<file path="src/rtl/fetch_pkg.sv">
// Shared types and defaults for the instruction-fetch controller and its
// decode-side queue.
package fetch_pkg;

    localparam int AW_DEF      = 16;
    localparam int IW_DEF      = 16;
    localparam int PC_STEP_DEF = 1;
    localparam int QDEPTH      = 2;

    typedef enum logic [1:0] {
        IDLE    = 2'd0,
        WAIT    = 2'd1,
        DISCARD = 2'd2
    } fetch_state_e;

endpackage

</file>
<file path="src/rtl/fetch_queue.sv">
// Two-entry {pc, instr} FIFO between fetch and decode; entry 0 is always the
// head, so a pop shifts entry 1 down.
module fetch_queue
    import fetch_pkg::*;
#(
    parameter int AW = AW_DEF,
    parameter int IW = IW_DEF
) (
    input  logic          clk,
    input  logic          rst,
    input  logic          push_i,
    input  logic [AW-1:0] push_pc_i,
    input  logic [IW-1:0] push_instr_i,
    input  logic          pop_i,
    input  logic          flush_i,
    output logic [1:0]    count_o,
    output logic          head_valid_o,
    output logic [AW-1:0] head_pc_o,
    output logic [IW-1:0] head_instr_o
);

    logic [1:0]    count_q, count_d;
    logic [AW-1:0] pc0_q, pc0_d, pc1_q, pc1_d;
    logic [IW-1:0] in0_q, in0_d, in1_q, in1_d;
    logic          pop, push;

    assign pop  = pop_i && (count_q != 2'd0);
    assign push = push_i && ((count_q < 2'(QDEPTH)) || pop);

    always_comb begin
        count_d = count_q;
        pc0_d   = pc0_q;
        pc1_d   = pc1_q;
        in0_d   = in0_q;
        in1_d   = in1_q;
        if (flush_i) begin
            count_d = 2'd0;
        end else if (push && pop) begin
            // Count unchanged: new word lands behind whatever stays.
            if (count_q == 2'd1) begin
                pc0_d = push_pc_i;
                in0_d = push_instr_i;
            end else begin
                pc0_d = pc1_q;
                in0_d = in1_q;
                pc1_d = push_pc_i;
                in1_d = push_instr_i;
            end
        end else if (push) begin
            if (count_q == 2'd0) begin
                pc0_d = push_pc_i;
                in0_d = push_instr_i;
            end else begin
                pc1_d = push_pc_i;
                in1_d = push_instr_i;
            end
            count_d = count_q + 2'd1;
        end else if (pop) begin
            pc0_d   = pc1_q;
            in0_d   = in1_q;
            count_d = count_q - 2'd1;
        end
    end

    always_ff @(posedge clk) begin
        if (rst) begin
            count_q <= 2'd0;
            pc0_q   <= '0;
            pc1_q   <= '0;
            in0_q   <= '0;
            in1_q   <= '0;
        end else begin
            count_q <= count_d;
            pc0_q   <= pc0_d;
            pc1_q   <= pc1_d;
            in0_q   <= in0_d;
            in1_q   <= in1_d;
        end
    end

    assign count_o      = count_q;
    assign head_valid_o = (count_q != 2'd0);
    assign head_pc_o    = pc0_q;
    assign head_instr_o = in0_q;

endmodule

</file>
<file path="src/rtl/fetch_ctrl.sv">
// Instruction-fetch controller: single-outstanding imem request FSM, next-PC
// selection for the external PC register, and the decode queue.
module fetch_ctrl
    import fetch_pkg::*;
#(
    parameter int AW      = AW_DEF,
    parameter int IW      = IW_DEF,
    parameter int PC_STEP = PC_STEP_DEF
) (
    input  logic          clk,
    input  logic          rst,
    input  logic [AW-1:0] curr_pc,
    output logic [AW-1:0] next_pc,
    output logic          imem_req,
    output logic [AW-1:0] imem_addr,
    input  logic          imem_ack,
    input  logic [IW-1:0] imem_rdata,
    input  logic          redirect,
    input  logic [AW-1:0] redirect_pc,
    output logic          id_valid,
    output logic [IW-1:0] id_instr,
    output logic [AW-1:0] id_pc,
    input  logic          id_ready
);

    fetch_state_e  state_q, state_d;
    logic [AW-1:0] held_addr_q, held_addr_d;
    logic [AW-1:0] push_pc;
    logic [1:0]    q_count;
    logic          can_issue;
    logic          push;
    logic          ack_taken;

    assign can_issue = (q_count < 2'(QDEPTH));

    always_comb begin
        state_d     = state_q;
        held_addr_d = held_addr_q;
        imem_req    = 1'b0;
        imem_addr   = held_addr_q;
        push        = 1'b0;
        push_pc     = held_addr_q;
        ack_taken   = 1'b0;
        unique case (state_q)
            IDLE: begin
                if (!redirect && can_issue) begin
                    imem_req    = 1'b1;
                    imem_addr   = curr_pc;
                    held_addr_d = curr_pc;
                    if (imem_ack) begin
                        push      = 1'b1;
                        push_pc   = curr_pc;
                        ack_taken = 1'b1;
                    end else begin
                        state_d = WAIT;
                    end
                end
            end
            WAIT: begin
                imem_req = 1'b1;
                if (imem_ack) begin
                    state_d = IDLE;
                    if (!redirect) begin
                        push      = 1'b1;
                        ack_taken = 1'b1;
                    end
                end else if (redirect) begin
                    state_d = DISCARD;
                end
            end
            DISCARD: begin
                // Stale request must still complete before a new one may issue.
                imem_req = 1'b1;
                if (imem_ack) begin
                    state_d = IDLE;
                end
            end
            default: state_d = IDLE;
        endcase
        if (rst) begin
            imem_req  = 1'b0;
            push      = 1'b0;
            ack_taken = 1'b0;
        end
    end

    always_ff @(posedge clk) begin
        if (rst) begin
            state_q     <= IDLE;
            held_addr_q <= '0;
        end else begin
            state_q     <= state_d;
            held_addr_q <= held_addr_d;
        end
    end

    always_comb begin
        if (rst) begin
            next_pc = '0;
        end else if (redirect) begin
            next_pc = redirect_pc;
        end else if (ack_taken) begin
            next_pc = curr_pc + AW'(PC_STEP);
        end else begin
            next_pc = curr_pc;
        end
    end

    fetch_queue #(
        .AW (AW),
        .IW (IW)
    ) u_queue (
        .clk          (clk),
        .rst          (rst),
        .push_i       (push),
        .push_pc_i    (push_pc),
        .push_instr_i (imem_rdata),
        .pop_i        (id_valid && id_ready && !redirect),
        .flush_i      (redirect),
        .count_o      (q_count),
        .head_valid_o (id_valid),
        .head_pc_o    (id_pc),
        .head_instr_o (id_instr)
    );

endmodule

</file>
<file path="config.mk">
export PLATFORM = ihp-sg13g2
export DESIGN_NAME = fetch_ctrl
export DESIGN_NICKNAME = d
export VERILOG_FILES = /design/src/rtl/fetch_pkg.sv /design/src/rtl/fetch_queue.sv /design/src/rtl/fetch_ctrl.sv
export SDC_FILE = /design/constraint.sdc
export NUM_CORES = 1
export LEC_CHECK = 0
export BUFFER_PORTS_ARGS = -buffer_cell sg13g2_buf_4
export CORE_ASPECT_RATIO = 0.8
export CORE_MARGIN = 35
export CORE_UTILIZATION = 50
export DETAILED_ROUTE_END_ITERATION = 10
export PLACE_DENSITY_LB_ADDON = 0.08
export SYNTH_ARGS = -nofsm -noshare
export SYNTH_HDL_FRONTEND = slang
export SYNTH_SLANG_ARGS = --single-unit
</file>
<file path="constraint.sdc">
create_clock -name clk -period 1.2 [get_ports clk]
set_input_delay 0.12 -clock clk [delete_from_list [all_inputs] [get_ports clk]]
set_output_delay 0.12 -clock clk [all_outputs]
set_load 0.05 [all_outputs]
</file>
<file path="ihp-sg13g2_excerpts/config.mk">
# Excerpt of ihp-sg13g2/config.mk
# A value set with ?= is a default, which the design's own settings replace.
export DONT_USE_CELLS += \
sg13g2_lgcp_1 \
sg13g2_sighold \
sg13g2_slgcp_1 \
sg13g2_dfrbp_2
export CORE_MARGIN ?= 17.5
export PLACE_DENSITY ?= 0.65
export MIN_ROUTING_LAYER    ?= Metal2
export MAX_ROUTING_LAYER    ?= Metal5
</file>
<file path="ihp-sg13g2_excerpts/tech.lef">
# Excerpt of ihp-sg13g2/lef/sg13g2_tech.lef
LAYER Metal2
  TYPE ROUTING ;
  DIRECTION VERTICAL ;
  PITCH 0.48 ;
  WIDTH 0.20 ;
END Metal2
LAYER Metal3
  TYPE ROUTING ;
  DIRECTION HORIZONTAL ;
  PITCH 0.42 ;
  WIDTH 0.20 ;
END Metal3
LAYER Metal4
  TYPE ROUTING ;
  DIRECTION VERTICAL ;
  PITCH 0.48 ;
  WIDTH 0.20 ;
END Metal4
LAYER Metal5
  TYPE ROUTING ;
  DIRECTION HORIZONTAL ;
  PITCH 0.42 ;
  WIDTH 0.20 ;
END Metal5
# Excerpt of ihp-sg13g2/lef/sg13g2_stdcell.lef
SITE CoreSite
  CLASS CORE ;
  SIZE 0.48 BY 3.78 ;
END CoreSite
</file>
<file path="ihp-sg13g2_excerpts/setRC.tcl">
# Excerpt of ihp-sg13g2/setRC.tcl
# kohm/um and pF/um, for estimates until the routed wires are extracted.
set_layer_rc -layer Metal2 -resistance 2.53519E-03 -capacitance 1.69121E-04
set_layer_rc -layer Metal3 -resistance 1.54329E-03 -capacitance 1.82832E-04
set_layer_rc -layer Metal4 -resistance 6.31424E-04 -capacitance 1.66454E-04
set_layer_rc -layer Metal5 -resistance 6.84051E-04 -capacitance 8.57431E-05
set_wire_rc -signal -resistance 2.07259E-03 -capacitance 1.73072E-04
set_wire_rc -clock -resistance 2.48603E-03 -capacitance 1.44812E-04
</file>
<file path="ihp-sg13g2_excerpts/cells.lib">
/* Excerpt of the cell library that the flow read, with its values unchanged. Cells: for some kinds
   of gate, the type with the most instances after synthesis of the first run. Some cells of the
   worst setup path after synthesis of the first run are included. Some of that path's arcs have
   their delay table, in full. Further tables are examples, with their first few index points only.
   Everything else is left out. */
/* ihp-sg13g2/lib/sg13g2_stdcell_typ_1p20V_25C.lib */
library (sg13g2_stdcell_typ_1p20V_25C) {
  delay_model : table_lookup;
  capacitive_load_unit (1,pf);
  leakage_power_unit : "1pW";
  time_unit : "1ns";
  voltage_unit : "1V";
  input_threshold_pct_fall : 50;
  input_threshold_pct_rise : 50;
  nom_temperature : 25;
  nom_voltage : 1.2;
  output_threshold_pct_fall : 50;
  output_threshold_pct_rise : 50;
  slew_lower_threshold_pct_fall : 20;
  slew_lower_threshold_pct_rise : 20;
  slew_upper_threshold_pct_fall : 80;
  slew_upper_threshold_pct_rise : 80;
  operating_conditions (sg13g2_stdcell_typ_1p20V_25C) {
    process : 1;
    temperature : 25;
    voltage : 1.2;
  }
  lu_table_template (TIMING_DELAY_7x7ds1) {
    variable_1 : input_net_transition;
    variable_2 : total_output_net_capacitance;
  }
  power_lut_template (passive_POWER_7x1ds1) {
    variable_1 : input_transition_time;
  }
  cell (sg13g2_buf_8) {
    area : 23.5872;
    pin (X) {
      direction : "output";
      function : "A";
      timing () {
        related_pin : "A";
        timing_sense : positive_unate;
        timing_type : combinational;
        cell_rise (TIMING_DELAY_7x7ds1) {
          index_1 ("0.0186, 0.0966, 0.174, 0.3294, 0.6408, 1.263, 2.5074");
          index_2 ("0.001, 0.1872, 0.312, 0.5184, 0.864, 1.44, 2.4");
          values ( \
            "0.0558704, 0.128711, 0.172578, 0.244419, 0.365035, 0.565099, 0.898737", \
            "0.0936785, 0.167695, 0.211413, 0.283443, 0.403843, 0.604508, 0.938082", \
            "0.118276, 0.194256, 0.23788, 0.309986, 0.430223, 0.630608, 0.964049", \
            "0.153844, 0.234287, 0.277558, 0.348997, 0.468887, 0.668695, 1.00243", \
            "0.202884, 0.292883, 0.335451, 0.406911, 0.526009, 0.725633, 1.05896", \
            "0.269509, 0.377137, 0.419155, 0.489546, 0.608051, 0.806617, 1.13888", \
            "0.359444, 0.487487, 0.536873, 0.606497, 0.725066, 0.923544, 1.25452" \
          );
        }
      }
    }
    pin (A) {
      direction : "input";
      capacitance : 0.00856578;
      rise_capacitance : 0.00870885;
      fall_capacitance : 0.00842272;
    }
  }
  cell (sg13g2_dfrbpq_1) {
    area : 48.9888;
    cell_leakage_power : 510.516;
    pin (Q) {
      direction : "output";
      function : "IQ";
    }
    pin (CLK) {
      direction : "input";
      capacitance : 0.00276968;
      rise_capacitance : 0.00296935;
      fall_capacitance : 0.00253673;
      internal_power () {
        rise_power (passive_POWER_7x1ds1) {
          index_1 ("0.0186, 0.0966, 0.174");
          values ( \
            "0.0110468, 0.0106605, 0.0106869" \
          );
        }
      }
    }
    pin (D) {
      direction : "input";
      capacitance : 0.00141962;
      rise_capacitance : 0.00140953;
      fall_capacitance : 0.00142972;
    }
    pin (RESET_B) {
      direction : "input";
      capacitance : 0.00508666;
      rise_capacitance : 0.00509659;
      fall_capacitance : 0.00507838;
    }
    ff (IQ,IQN) {
      clear : "RESET_B'";
      clocked_on : "CLK";
      next_state : "D";
    }
  }
  cell (sg13g2_mux2_1) {
    area : 18.144;
    cell_leakage_power : 246.339;
    pin (X) {
      direction : "output";
      function : "(!S*A0)+(S*A1)";
    }
    pin (A0) {
      direction : "input";
      capacitance : 0.00278055;
      rise_capacitance : 0.00282301;
      fall_capacitance : 0.00273808;
    }
    pin (A1) {
      direction : "input";
      capacitance : 0.00288461;
      rise_capacitance : 0.0029269;
      fall_capacitance : 0.00284232;
    }
    pin (S) {
      direction : "input";
      capacitance : 0.00505031;
      rise_capacitance : 0.00509659;
      fall_capacitance : 0.00500403;
    }
  }
  cell (sg13g2_nand4_1) {
    area : 10.8864;
    pin (Y) {
      direction : "output";
      function : "!(A*B*C*D)";
      timing () {
        related_pin : "D";
        timing_sense : negative_unate;
        timing_type : combinational;
        cell_fall (TIMING_DELAY_7x7ds1) {
          index_1 ("0.0186, 0.0966, 0.174, 0.3294, 0.6408, 1.263, 2.5074");
          index_2 ("0.001, 0.0234, 0.039, 0.0648, 0.108, 0.18, 0.3");
          values ( \
            "0.0829563, 0.26089, 0.383439, 0.585524, 0.924268, 1.4886, 2.429", \
            "0.108794, 0.289985, 0.412895, 0.615797, 0.954387, 1.51909, 2.45905", \
            "0.1265, 0.313436, 0.436884, 0.639755, 0.978807, 1.54337, 2.48389", \
            "0.15249, 0.354015, 0.480567, 0.684932, 1.02435, 1.58912, 2.53059", \
            "0.187634, 0.422377, 0.557601, 0.77073, 1.11463, 1.68012, 2.62139", \
            "0.228723, 0.531543, 0.685669, 0.918641, 1.28188, 1.86062, 2.80524", \
            "0.284925, 0.693449, 0.885356, 1.15815, 1.56272, 2.18255, 3.1595" \
          );
        }
      }
    }
    pin (A) {
      direction : "input";
      capacitance : 0.00287103;
      rise_capacitance : 0.00290247;
      fall_capacitance : 0.00283958;
    }
    pin (B) {
      direction : "input";
      capacitance : 0.00301034;
      rise_capacitance : 0.00310698;
      fall_capacitance : 0.00291369;
    }
    pin (C) {
      direction : "input";
      capacitance : 0.00302907;
      rise_capacitance : 0.00313842;
      fall_capacitance : 0.00291972;
    }
    pin (D) {
      direction : "input";
      capacitance : 0.00299934;
      rise_capacitance : 0.00312127;
      fall_capacitance : 0.00287742;
    }
  }
  cell (sg13g2_nor2_1) {
    area : 7.2576;
    cell_leakage_power : 82.9235;
    pin (Y) {
      direction : "output";
      function : "!(A+B)";
    }
    pin (A) {
      direction : "input";
      capacitance : 0.00304068;
      rise_capacitance : 0.00301218;
      fall_capacitance : 0.00306918;
    }
    pin (B) {
      direction : "input";
      capacitance : 0.00291906;
      rise_capacitance : 0.00299277;
      fall_capacitance : 0.00284534;
    }
  }
  cell (sg13g2_nor3_1) {
    area : 9.072;
    pin (Y) {
      direction : "output";
      function : "!(A+B+C)";
      timing () {
        related_pin : "C";
        timing_sense : negative_unate;
        timing_type : combinational;
        cell_fall (TIMING_DELAY_7x7ds1) {
          index_1 ("0.0186, 0.0966, 0.174, 0.3294, 0.6408, 1.263, 2.5074");
          index_2 ("0.001, 0.0234, 0.039, 0.0648, 0.108, 0.18, 0.3");
          values ( \
            "0.0238641, 0.073307, 0.106512, 0.161756, 0.253213, 0.406276, 0.661392", \
            "0.0474234, 0.119443, 0.155677, 0.211543, 0.303687, 0.456569, 0.71159", \
            "0.0598103, 0.153787, 0.196343, 0.257812, 0.352501, 0.50582, 0.760773", \
            "0.0751983, 0.2049, 0.259877, 0.334762, 0.441658, 0.601925, 0.857949", \
            "0.0941247, 0.279164, 0.354322, 0.453758, 0.587643, 0.774778, 1.05012", \
            "0.113784, 0.379457, 0.488376, 0.625412, 0.808695, 1.04882, 1.38001", \
            "0.127289, 0.50184, 0.662337, 0.86494, 1.12072, 1.45502, 1.88945" \
          );
        }
      }
    }
    pin (A) {
      direction : "input";
      capacitance : 0.00301098;
      rise_capacitance : 0.00297013;
      fall_capacitance : 0.00305182;
    }
    pin (B) {
      direction : "input";
      capacitance : 0.00302226;
      rise_capacitance : 0.00301265;
      fall_capacitance : 0.00303188;
    }
    pin (C) {
      direction : "input";
      capacitance : 0.00289876;
      rise_capacitance : 0.00297618;
      fall_capacitance : 0.00282134;
    }
  }
}
</file>
* Word level (Yosys, flattened, before mapping) *
Index checks and enable logic that the tools add are counted.

word-level totals
  register bits after elaboration = 84
  bits of input ports = 53
  output and inout bits = 66
  word-level logic and storage cells = 86

cells by class
  add/subtract/negate cells = 3
  magnitude comparators = 1
  equal/unequal tests = 10
  muxes and demuxes = 43
  bitwise operators = 2
  reductions and logical operators = 20

operator list
  cell                                                                     count
  16-bit two-way mux                                                       26
  16-bit by 1-bit adder with 16-bit output, second input constant          1
  2-bit two-way mux                                                        7
  2-bit inequality test, second input constant                             4
  4-bit AND reduction                                                      2
  1-bit two-way mux                                                        7
  1-bit logical AND                                                        6
  3-bit inequality test, second input constant                             2
  2-bit case mux with 3 select lines                                       1
  2-bit nonzero test                                                       3
  2-bit by 1-bit equality test with 1-bit output, second input constant    2
  2-bit zero test                                                          2
  1-bit case mux with 2 select lines                                       2
  2-bit OR reduction                                                       2
  3-bit AND reduction                                                      1
  3-bit nonzero test                                                       1
  2-bit by 1-bit adder with 2-bit output, second input constant            1
  2-bit equality test, second input constant                               1
  2-bit < comparator, second input constant                                1
  2-bit by 1-bit inequality test with 1-bit output, second input constant  1
  1-bit NOT                                                                2
  2-bit AND reduction                                                      1
  2-bit by 1-bit subtractor with 2-bit output, second input constant       1
  1-bit zero test                                                          1
  1-bit logical OR                                                         1

* Longest topological paths before layout *
Gate-level depths: netlist of the first run.

  depth in word-level cells = 9
  depth in mapped cells = 9
  gate-level depth less buffers = 5

* Modules after synthesis *
A second synthesis of the first run with hierarchy kept.

second synthesis, totals
  cells, all modules = 521
  area, all modules = 9023.0 µm²

by module, submodules not included
  module       times used  cells an instance  area an instance (µm²)  sequential area each (µm²)
  fetch_queue  1           338                6266.9                  3233.3
  fetch_ctrl   1           183                2756.1                  881.8

* Worst setup path after synthesis of the first run *
No wires, ideal clock.

  path kind = register to output
  start = register state_q[0]
  end = output next_pc[14]
  arrival = 1.493 ns
  data required time = 1.080 ns
  setup slack = -0.413 ns
  cell stages (with the launch flop) = 8
  buffers on the path = 2
  cells stage by stage = dfrbpq_1 buf_8 nand2b_1 nand4_1 buf_2 nor4_1 nor3_1 nor4_1

on the way
  longest elaborated chain between the ends = 6
  elaborated cells between the ends (all ways) = 7
  classes of those cells = eq/ne (1); mux (5); reduce/logical (1)

RTL lines
  item                                                                               line               RTL
  from (decl)                                                                        fetch_ctrl.sv:26   fetch_state_e state_q, state_d;
  from (signal assigned)                                                             fetch_ctrl.sv:92   state_q <= state_d;
  2-bit by 1-bit equality test with 1-bit output or 2-bit zero test (tied branches)  fetch_ctrl.sv:44   unique case (state_q)
  1-bit case mux with 2 select lines *                                               fetch_ctrl.sv:44
  1-bit two-way mux *                                                                fetch_ctrl.sv:80   if (rst) begin
  16-bit two-way mux *                                                               fetch_ctrl.sv:102  end else if (ack_taken) begin
  16-bit two-way mux *                                                               fetch_ctrl.sv:100  end else if (redirect) begin
  16-bit two-way mux *                                                               fetch_ctrl.sv:98   if (rst) begin
  to (decl)                                                                          fetch_ctrl.sv:13   output logic [AW-1:0] next_pc,

Mark *: on every way between the ends. The rest lies on a longest branch, timed or not.

* Worst setup path in the final report of the first run *
  start = register state_q[0]
  end = output next_pc[7]

Same word-level chain as after synthesis.

* Use of the excerpt's cells after synthesis of the first run *
cells by type
  cell                           count  area (µm²)
  dfrbpq_1                       84     4115.1
  nor2_1                         74     537.1
  mux2_1                         66     1197.5
  nor3_1                         28     254.0
  buf_8                          13     306.6
  nand4_1                        8      87.1
  types not in the excerpt (30)  274    2612.7
  total                          547    9110.1

* Cell delays on the worst setup path before layout of the first run *
No wires, ideal clock.

launch
  path kind = register to output
  clock arrival at the launching flip-flop = 0.0000 ns

arc by arc
  cell      timing arc  transitions   input slew (ns)  fanout  load capacitance (pF)  arc delay (ns)  arrival at the output (ns)
  dfrbpq_1  CLK to Q    rise to rise  0.0000           1       0.0087                 0.1698          0.1698
  buf_8     A to X      rise to rise  0.0467           7       0.0248                 0.0789          0.2486
  nand2b_1  A_N to Y    rise to rise  0.0271           5       0.0150                 0.0968          0.3454
  nand4_1   D to Y      rise to fall  0.0762           1       0.0026                 0.1147          0.4601
  buf_2     A to X      fall to fall  0.0757           8       0.0291                 0.1259          0.5860
  nor4_1    B to Y      fall to rise  0.0574           1       0.0030                 0.1470          0.7330
  nor3_1    C to Y      rise to fall  0.1307           1       0.0030                 0.0602          0.7933
  nor4_1    B to Y      fall to rise  0.0464           1       0.0500                 0.6998          1.4931

at the end point
  arrival = 1.4931 ns
  data required time = 1.0800 ns
  setup slack = -0.4131 ns

==> results of run 1 <==
## routing by layer
metal   vias to the layer above  track usage  wire length (µm)
Metal5                        -            0                 0
Metal4                        0            0              1105
Metal3                      165       0.1035              9805
Metal2                     2383       0.1989             15550
Metal1                     2533            -                 -
## worst min-delay path: stages
cell and delay, ns:
buf_4 0.07, mux2_1 0.13, and2_1 0.07
## per-stage QoR
stage | TNS (ns) | hold slack [ns]
finish | -17.09 | 0.1289
detailed placement | -1.255 | 0.2665
global placement | -0.2478 | 0.2638
global route | -24.66 | 0.1221
floorplan | -0.2013 | 0.1781
CTS | -13.61 | 0.001382
## kinds of logic after synthesis
logic type	Yosys count
xor gates and xnor gates	13
and+or+nand+nor	248
DFF	84
AOI/OAI and AO/OA	65
other	1
muxes	66
buffers and inverters	70
## area by class of cell
class	count	share of cell area
Tie cell	84	0.04150
Sequential cell	84	0.2805
Clock inverter	12	0.004446
Timing Repair Buffer	295	0.2884
Inverter	23	0.009016
Multi-Input combinational cell	392	0.3252
Clock buffer	17	0.05101
## power by group
group | switching, µW | internal, µW | total [µW]
Sequential | 27.7 | 3880 | 3900
Combinational | 632 | 604 | 1240
Clock | 958 | 2030 | 2980
Total | 1620 | 6510 | 8120
## cell usage in the layout, fill, tap and decap left out, types with 3 or more instances in the layout
cell type / n
buf_4: 95
a21oi_2: 30
tiehi: 84
dfrbpq_2: 3
dfrbpq_1: 81
buf_8: 62
and2_1: 20
nand4_1: 8
nand3_1: 22
nand2b_1: 4
mux2_2: 14
a21o_1: 3
o21ai_1: 12
buf_1: 101
mux2_1: 52
buf_2: 15
nor2_2: 37
nand2_1: 32
nor4_2: 6
nor3_1: 8
nor2_1: 41
a21oi_1: 16
inv_1: 33
nand2_2: 29
xor2_1: 5
dlygate4sd3_1: 17
nor3_2: 31
buf_16: 22
xnor2_1: 8
## repair_timing
action | 4_1_cts | 5_1_grt
pin swaps | 22 | 87
setup buffers | 26 | 39
endpoints found under the setup margin | 80 | 99
hold buffers | 16 | 1
gates resized for setup | 54 | 162
hold endpoints to repair | 17 | 1
## sequential cells by signal, summed over array words and instances, names as in the netlist
signal,cells
held_addr_q,16
u_queue.count_o,2
state_q,2
u_queue.head_pc_o,16
u_queue.head_instr_o,16
u_queue.pc1_q,16
u_queue.in1_q,16
## worst min path at each step
stage,startpoint,end,slack [ns]
finish,curr_pc[15],held_addr_q[15],0.13
global route,curr_pc[15],held_addr_q[15],0.12
floorplan,imem_ack,state_q[0],0.18
CTS,imem_rdata[4],u_queue.in1_q[4],0.001
detailed placement,imem_ack,state_q[1],0.27
global placement,imem_ack,state_q[0],0.26
==> flow_metrics.tcl, run 1 <==
set metrics [dict create \
    num_rows 31 \
    crit_start "state_q[0]" \
    path_cells "nand2b_2 -> and4_2 -> nand4_1 -> xor2_1 -> a21oi_2 -> buf_8" \
    cp_max_fo 5 \
    synthTopCellsByCount "dfrbpq_1, nor2_1, mux2_1, nand2_1, a21oi_1" \
    n_fill_cell 616 \
    synth_compound_area_frac 0.06851 \
    drv_fanout 1 \
    root_buffer "buf_8" \
    dr_total_vias 5081 \
    antenna_found_initial 0 \
    fmax_mhz 664.9 \
    crit_family "simple AND/OR/NAND/NOR gates" \
    ys_ff_latch 84 \
    wl_per_cell_um 29.18 \
    hold_viol 0 \
    synth_area_per_cell_um2 16.65 \
    worst_slew_pin_slew_ns 0.2665 \
    rr_startpoint "state_q[1]" \
    syn_to_final_growth_pct 61.26 \
    register_area_um2 4121 \
    fin_ws_ns -0.3040 \
    critPathMaxStageDelay_ns 0.25 \
    ys.flop_type "dfrbpq_1" \
    slew_violations 0 \
    ant_nets 0 \
    crit_path_end "next_pc[7]" \
    drive_gt1_frac 0.3870 \
    place_congestion 0.5060 \
    ff2ff_setup_slack_ns -0.27 \
    syn_inst 547 \
    rsz0062_at_grt "true" \
    synth-xor-area-share 0.02071 \
    crit_path_end_kind "output port" \
    grt_pass1_wl_um 35130 \
    fin_util 0.8318 \
    synth_area_leaders "dfrbpq_1, mux2_1, nor2_1" \
    multiInputGateArea_um2 4777 \
    die_w_um 220.9 \
    post_dp_cell_area_um2 11830 \
    grt_max_degree 17 \
    post-place-cells 803 \
    crit_path_start_kind "flop" \
    netlist.area_leader.share 0.4517 \
    timing.rr.end "u_queue.count_o[0]" \
    violations "fanout limit, setup timing" \
    path_clk_slew_ns 0.03 \
    p_total_uw 8124 \
    die-height_um 190.7 \
    synth_comb_area_leader "simple AND/OR/NAND/NOR gates" \
    route.detailed.drc 0 \
    hold_depth 3 \
    muxShareOfSynthArea 0.1314 \
    slowest_stage "and4_2" \
    relSlewSlack 0.8937 \
    syn_area_um2 9110 \
    n_antenna_cell 0 \
    dieArea_um2 42140 \
    viasPerCell 5.602 \
    min_path_type "in -> reg" \
    leakage_uw 0.3456 \
    cts_tree "built" \
    required_ns 1.08 \
    synth.most_common_cell "dfrbpq_1" \
    start_util 0.5158 \
    reg2regPathDepth 14 \
    io_pins 119 \
    ys_types 36 \
    ctsLongestPathBuffers 2 \
    h-tree-depth 4 \
    cellPowerDensity_nw_per_um2 553.0 \
    synth_top_cell_by_area "dfrbpq_1" \
    finalNonFillerCells 907 \
    clk_latency_ns 0.31 \
    cts_buffers 17 \
    skew_ns 0.01138 \
    drt_first_iter_violations 333 \
    dp_hpwl_um 18420 \
    path_buf_inv 1 \
    period_needed_ns 1.504 \
    fin_nets 950 \
    crit_cells 6 \
    dr.pass1.iters 4 \
    irDropWorstVdd_mv 19.79 \
    port_buffers 118 \
    core_um2 17660 \
    ys_seq_area_frac 0.4517 \
    tapCellCount 0 \
    drt_wl_total_um 26470 \
    setup_viol 107 \
    arrival_ns 1.38 \
    dpl_worst_slack_ns -0.06279 \
    finalCritPeriodShare 1.253 \
    first_global_vias 4884 \
    grt_usage 0.07314 \
    ys_warn_count 1 \
    cts.sinks 84 \
    final_cell_area_um2 14690 \
    max_cap_violations 0 \
    gr-total-overflow 0 \
    critPathKind "reg -> out" \
    status "complete, but fails checks" \
    yosys.area_share.simple 0.2392 \
]
No activity file was read; power rests on OpenSTA's default activity.
==> run 2, diff against run 1 <==
Settings changed: CORE_ASPECT_RATIO 0.8 to 2, SKIP_LAST_GASP set to 1.
==> flow_metrics.tcl, run 2 (synthesis results as in run 1) <==
set metrics [dict create \
    first_global_vias 4935 \
    port_buffers 118 \
    die_w_um 165.4 \
    grt_usage 0.07464 \
    finalCritPeriodShare 1.350 \
    core_um2 17600 \
    drt_first_iter_violations 295 \
    antenna_found_initial 0 \
    h-tree-depth 4 \
    status "complete, but fails checks" \
    grt_pass1_wl_um 35380 \
    leakage_uw 0.3453 \
    dp_hpwl_um 18100 \
    slowest_stage "dfrbpq_2" \
    mostFrequentLayoutCell "buf_4" \
    ctsLongestPathBuffers 2 \
    grt_max_degree 17 \
    path_buf_inv 4 \
    fmax_mhz 617.2 \
    crit_path_end_kind "output port" \
    drv_fanout 1 \
    relSlewSlack 0.9043 \
    critPathKind "reg -> out" \
    wl_per_cell_um 28.18 \
    violations "fanout limit, setup timing" \
    cts_tree "built" \
    clk_latency_ns 0.30 \
    die-height_um 260.9 \
    cp_max_fo 4 \
    timing.critical_path.mode_cell "buf_1" \
    layout_common_cells "buf_4, buf_1, tiehi, dfrbpq_1, buf_8" \
    rsz0062_at_grt "true" \
    num_rows 49 \
    skew_ns 0.007603 \
    io_pins 119 \
    crit_path_start_kind "flop" \
    critPathMaxStageDelay_ns 0.20 \
    route.detailed.drc 0 \
    cts.sinks 84 \
    dr_total_vias 5010 \
    tapCellCount 0 \
    fin_hold_ws_ns 0.02286 \
    hold_viol 0 \
    period_needed_ns 1.620 \
    dpl_worst_slack_ns -0.1010 \
    syn_to_final_growth_pct 61.78 \
    fin_nets 939 \
    slew_violations 0 \
    drt_wl_total_um 25250 \
    path_clk_slew_ns 0.03 \
    dr.pass1.iters 5 \
    path_cells "nor2_2 -> nand4_1 -> buf_4 -> buf_1 -> buf_1 -> or3_1 -> a221oi_1 -> nor3_2 -> buf_8" \
    setup_viol 106 \
    start_util 0.5175 \
    n_antenna_cell 0 \
    crit_family "simple AND/OR/NAND/NOR gates" \
    place_congestion 0.5796 \
    cellPowerDensity_nw_per_um2 549.7 \
    cts_buffers 17 \
    fin_ws_ns -0.4203 \
    ant_nets 0 \
    irDropWorstVdd_mv 9.159 \
    viasPerCell 5.592 \
    worst_slew_pin_slew_ns 0.2400 \
    min_path_type "in -> reg" \
    root_buffer "buf_8" \
    drive_gt1_frac 0.4029 \
    max_cap_violations 0 \
    gr-total-overflow 0 \
    arrival_ns 1.50 \
    dieArea_um2 43160 \
    required_ns 1.08 \
]
run 2: cell count changes in the layout (fill, tap and decap cells not counted), sizes merged:
cell         before  now
buf             295  286
dlygate4sd3      17   15
run 2: worst paths after layout:
check / start / end / slack (ns) / depth (start not counted)
setup / recovery: state_q[1] / next_pc[10] / -0.42 / 9
hold / removal: imem_rdata[4] / u_queue.in1_q[4] / 0.02 / 3
setup reg to reg: state_q[0] / u_queue.head_pc_o[14] / -0.26 / 9
hold reg to reg: u_queue.in1_q[9] / u_queue.in1_q[9] / 0.30 / 2
run 2: layout make-up:
cell class	instances	area [µm²]
Tie cell	84	609.6
Clock inverter	12	65.32
Timing Repair Buffer	284	4271
Inverter	23	125.2
Clock buffer	17	749.3
Multi-Input combinational cell	392	4797
Fill cell	604	2865
Sequential cell	84	4121
run 2: repair_timing:
| item | in CTS | in global routing |
|---|---|---|
| resized for setup | 95 | 120 |
| endpoints found under the setup margin | 67 | 108 |
| hold buffers | 14 | 1 |
| setup buffers | 34 | 36 |
| pin swaps | 57 | 78 |
| hold endpoints to repair | 14 | 1 |
run 2: per-stage QoR:
| step | TNS (ns) | total power [µW] | utilization | instances | cell area (µm²) |
|---|---|---|---|---|---|
| 2_1_floorplan | -0.2013 | 4520 | - | 630 | 9814 |
| 3_3_place_gp | -0.1444 | 4889 | 0.6750 | 799 | 11880 |
| 3_5_place_dp | -0.4223 | 4901 | 0.6750 | 799 | 11880 |
| 4_1_cts | -16.19 | 8031 | 0.7905 | 875 | 13910 |
| 5_1_grt | -25.43 | 8334 | 0.8373 | 896 | 14740 |
| 6_report | -18.23 | 8102 | 0.8373 | 896 | 14740 |
run 2: layer usage:
metal	part of all wire	vias up	wire (µm)	global-route usage
Metal5	0.00040	-	10	0
Metal4	0.051	4	1284	0.007219
Metal3	0.43	152	10770	0.1151
Metal2	0.52	2331	13190	0.1827
Metal1	-	2523	-	-
run 2: worst register-to-register path, delay by kind of cell, from the launching register on:
kind	cells	stage delay, ns
AND/OR/NAND/NOR	3	0.45
AO/OA/AOI/OAI	1	0.09
buffers and inverters	4	0.43
flip-flops	1	0.19
multiplexers	1	0.17
run 2: report_power, final:
group | internal, µW | switching (µW)
sequential | 3880 | 25.6
clock | 2020 | 938
combinational | 612 | 626
==> run 3, diff against run 2 <==
Settings changed: CORE_UTILIZATION 50 to 60, HOLD_SLACK_MARGIN set to 0.06, REMOVE_ABC_BUFFERS set to 1.
Clock period 1.2 ns to 2 ns, I/O delays scaled along.
==> flow_metrics.tcl, run 3 (synthesis results as in run 1) <==
set metrics [dict create \
    required_ns 1.80 \
    period_needed_ns 1.879 \
    leakage_uw 0.2623 \
    cts_buffers 17 \
    wl_metal4_um 810 \
    cts.sinks 84 \
    path_cells "nand2b_2 -> nand4_1 -> buf_1 -> nor4_2 -> mux2_1 -> nor3_1 -> buf_4" \
    min_path_type "in -> reg" \
    antenna_found_initial 0 \
    skew_ns 0.007451 \
    fin_hold_ws_ns 0.08259 \
    crit_path_end_kind "output port" \
    slew_violations 0 \
    grt_pass1_wl_um 32080 \
    grt_max_degree 17 \
    ff2ff_setup_slack_ns 0.48 \
    ctsLongestPathBuffers 2 \
    mostFrequentLayoutCell "buf_4" \
    layout_common_cells "buf_4, dfrbpq_1, tiehi, nor2_1, mux2_1" \
    gr-total-overflow 0 \
    dieArea_um2 38380 \
    finalNonFillerCells 791 \
    h-tree-depth 4 \
    cp_max_fo 7 \
    arrival_ns 1.68 \
    relSlewSlack 0.8493 \
    setup_viol 0 \
    post_dp_cell_area_um2 11160 \
    hold_viol 0 \
    critPathMaxStageDelay_ns 0.26 \
    grt_usage 0.07642 \
    final_cell_area_um2 12070 \
    first_global_vias 4422 \
    cellPowerDensity_nw_per_um2 385.7 \
    crit_path_start_kind "flop" \
    die_w_um 157.1 \
    route.detailed.drc 0 \
    slowest_stage "dfrbpq_1" \
    finalCritPeriodShare 0.9393 \
    start_util 0.6165 \
    violations "fanout limit" \
    irDropWorstVdd_mv 2.750 \
    timing.rr.end "u_queue.head_pc_o[5]" \
    ant_nets 0 \
    post-place-cells 756 \
    num_rows 45 \
    dp_hpwl_um 17710 \
    crit_start "state_q[0]" \
    die-height_um 244.3 \
    dr.pass1.iters 4 \
    cts_tree "built" \
    critPathKind "reg -> out" \
    port_buffers 118 \
    min-delay-start "imem_rdata[15]" \
    fin_nets 834 \
    place_congestion 0.5700 \
    core_um2 14780 \
    hold_end "u_queue.in1_q[15]" \
    syn_to_final_growth_pct 32.46 \
    io_pins 119 \
    drt_wl_total_um 21460 \
    dr_total_vias 4433 \
    wl_per_cell_um 27.12 \
    drt_first_iter_violations 307 \
    n_fill_cell 593 \
    drv_fanout 1 \
    n_antenna_cell 0 \
    tapCellCount 0 \
    wl_metal2_um 10990 \
    hold_depth 3 \
    reg2regPathDepth 6 \
    metal3_length_um 9653 \
    path_clk_slew_ns 0.03 \
    max_cap_violations 0 \
    status "complete, but fails checks" \
    clk_latency_ns 0.30 \
    worst_slew_pin_slew_ns 0.3780 \
    fmax_mhz 532.3 \
    root_buffer "buf_8" \
    viasPerCell 5.604 \
    drive_gt1_frac 0.2061 \
    rr_startpoint "state_q[1]" \
]
run 3: cell count changes in the layout (fill, tap and decap cells not counted), sizes merged:
| cell | delta |
|---|---|
| dlygate4sd3 | -10 |
| buf | -95 |
run 3: worst max-delay path: cells and delay by family, from the launching register on:
kind	cells	cell delay, ns
buffers and inverters	2	0.28
AND/OR/NAND/NOR	4	0.63
multiplexers	1	0.21
flip-flops	1	0.26
run 3: timing repair:
item                                    CTS  global route
endpoints found under the setup margin    0             3
setup buffers                             0             1
hold endpoints to repair                  3             3
hold buffers                              2             3
resized for setup                         0             2
run 3: metal layers:
layer	up-vias	GRT usage	part of all wire
Metal2	1998	0.1924	0.51
Metal3	137	0.1185	0.45
Metal5	-	0	0.000093
Metal4	2	0.002452	0.038
Metal1	2296	-	-
run 3: per-stage QoR:
step	TNS [ns]	power, µW	util	setup slack (ns)
global placement	0	2885	0.7549	0.4270
finish	0	4655	0.8166	0.1215
global route	-0.008565	4784	0.8166	-0.008565
floorplan	0	2652	-	0.1168
detailed placement	0	2894	0.7549	0.3746
CTS	0	4667	0.8123	0.05614
run 3: worst max-delay path by stage:
| stage | to | slack, ns |
|---|---|---|
| floorplan | u_queue.head_pc_o[0] | 0.12 |
| detailed placement | next_pc[13] | 0.37 |
| finish | next_pc[15] | 0.12 |
| global placement | next_pc[14] | 0.43 |
| CTS | next_pc[13] | 0.06 |
| global route | next_pc[15] | -0.009 |
run 3: report_power, final:
| group | switching [µW] | internal [µW] | total (µW) |
|---|---|---|---|
| clock | 558 | 1210 | 1770 |
| sequential | 15.2 | 2330 | 2340 |
| combinational | 317 | 225 | 542 |
run 3: area by class of cell:
class / count / area [µm²] / area share
clock buffers: 17 / 749.3 / 0.06210
clock inverters: 12 / 65.32 / 0.005413
inverters: 23 / 125.2 / 0.01037
multi-input cells: 392 / 4195 / 0.3476
flip-flops and latches: 84 / 4115 / 0.3410
tie cells: 84 / 609.6 / 0.05052
repair buffers: 179 / 2208 / 0.1830
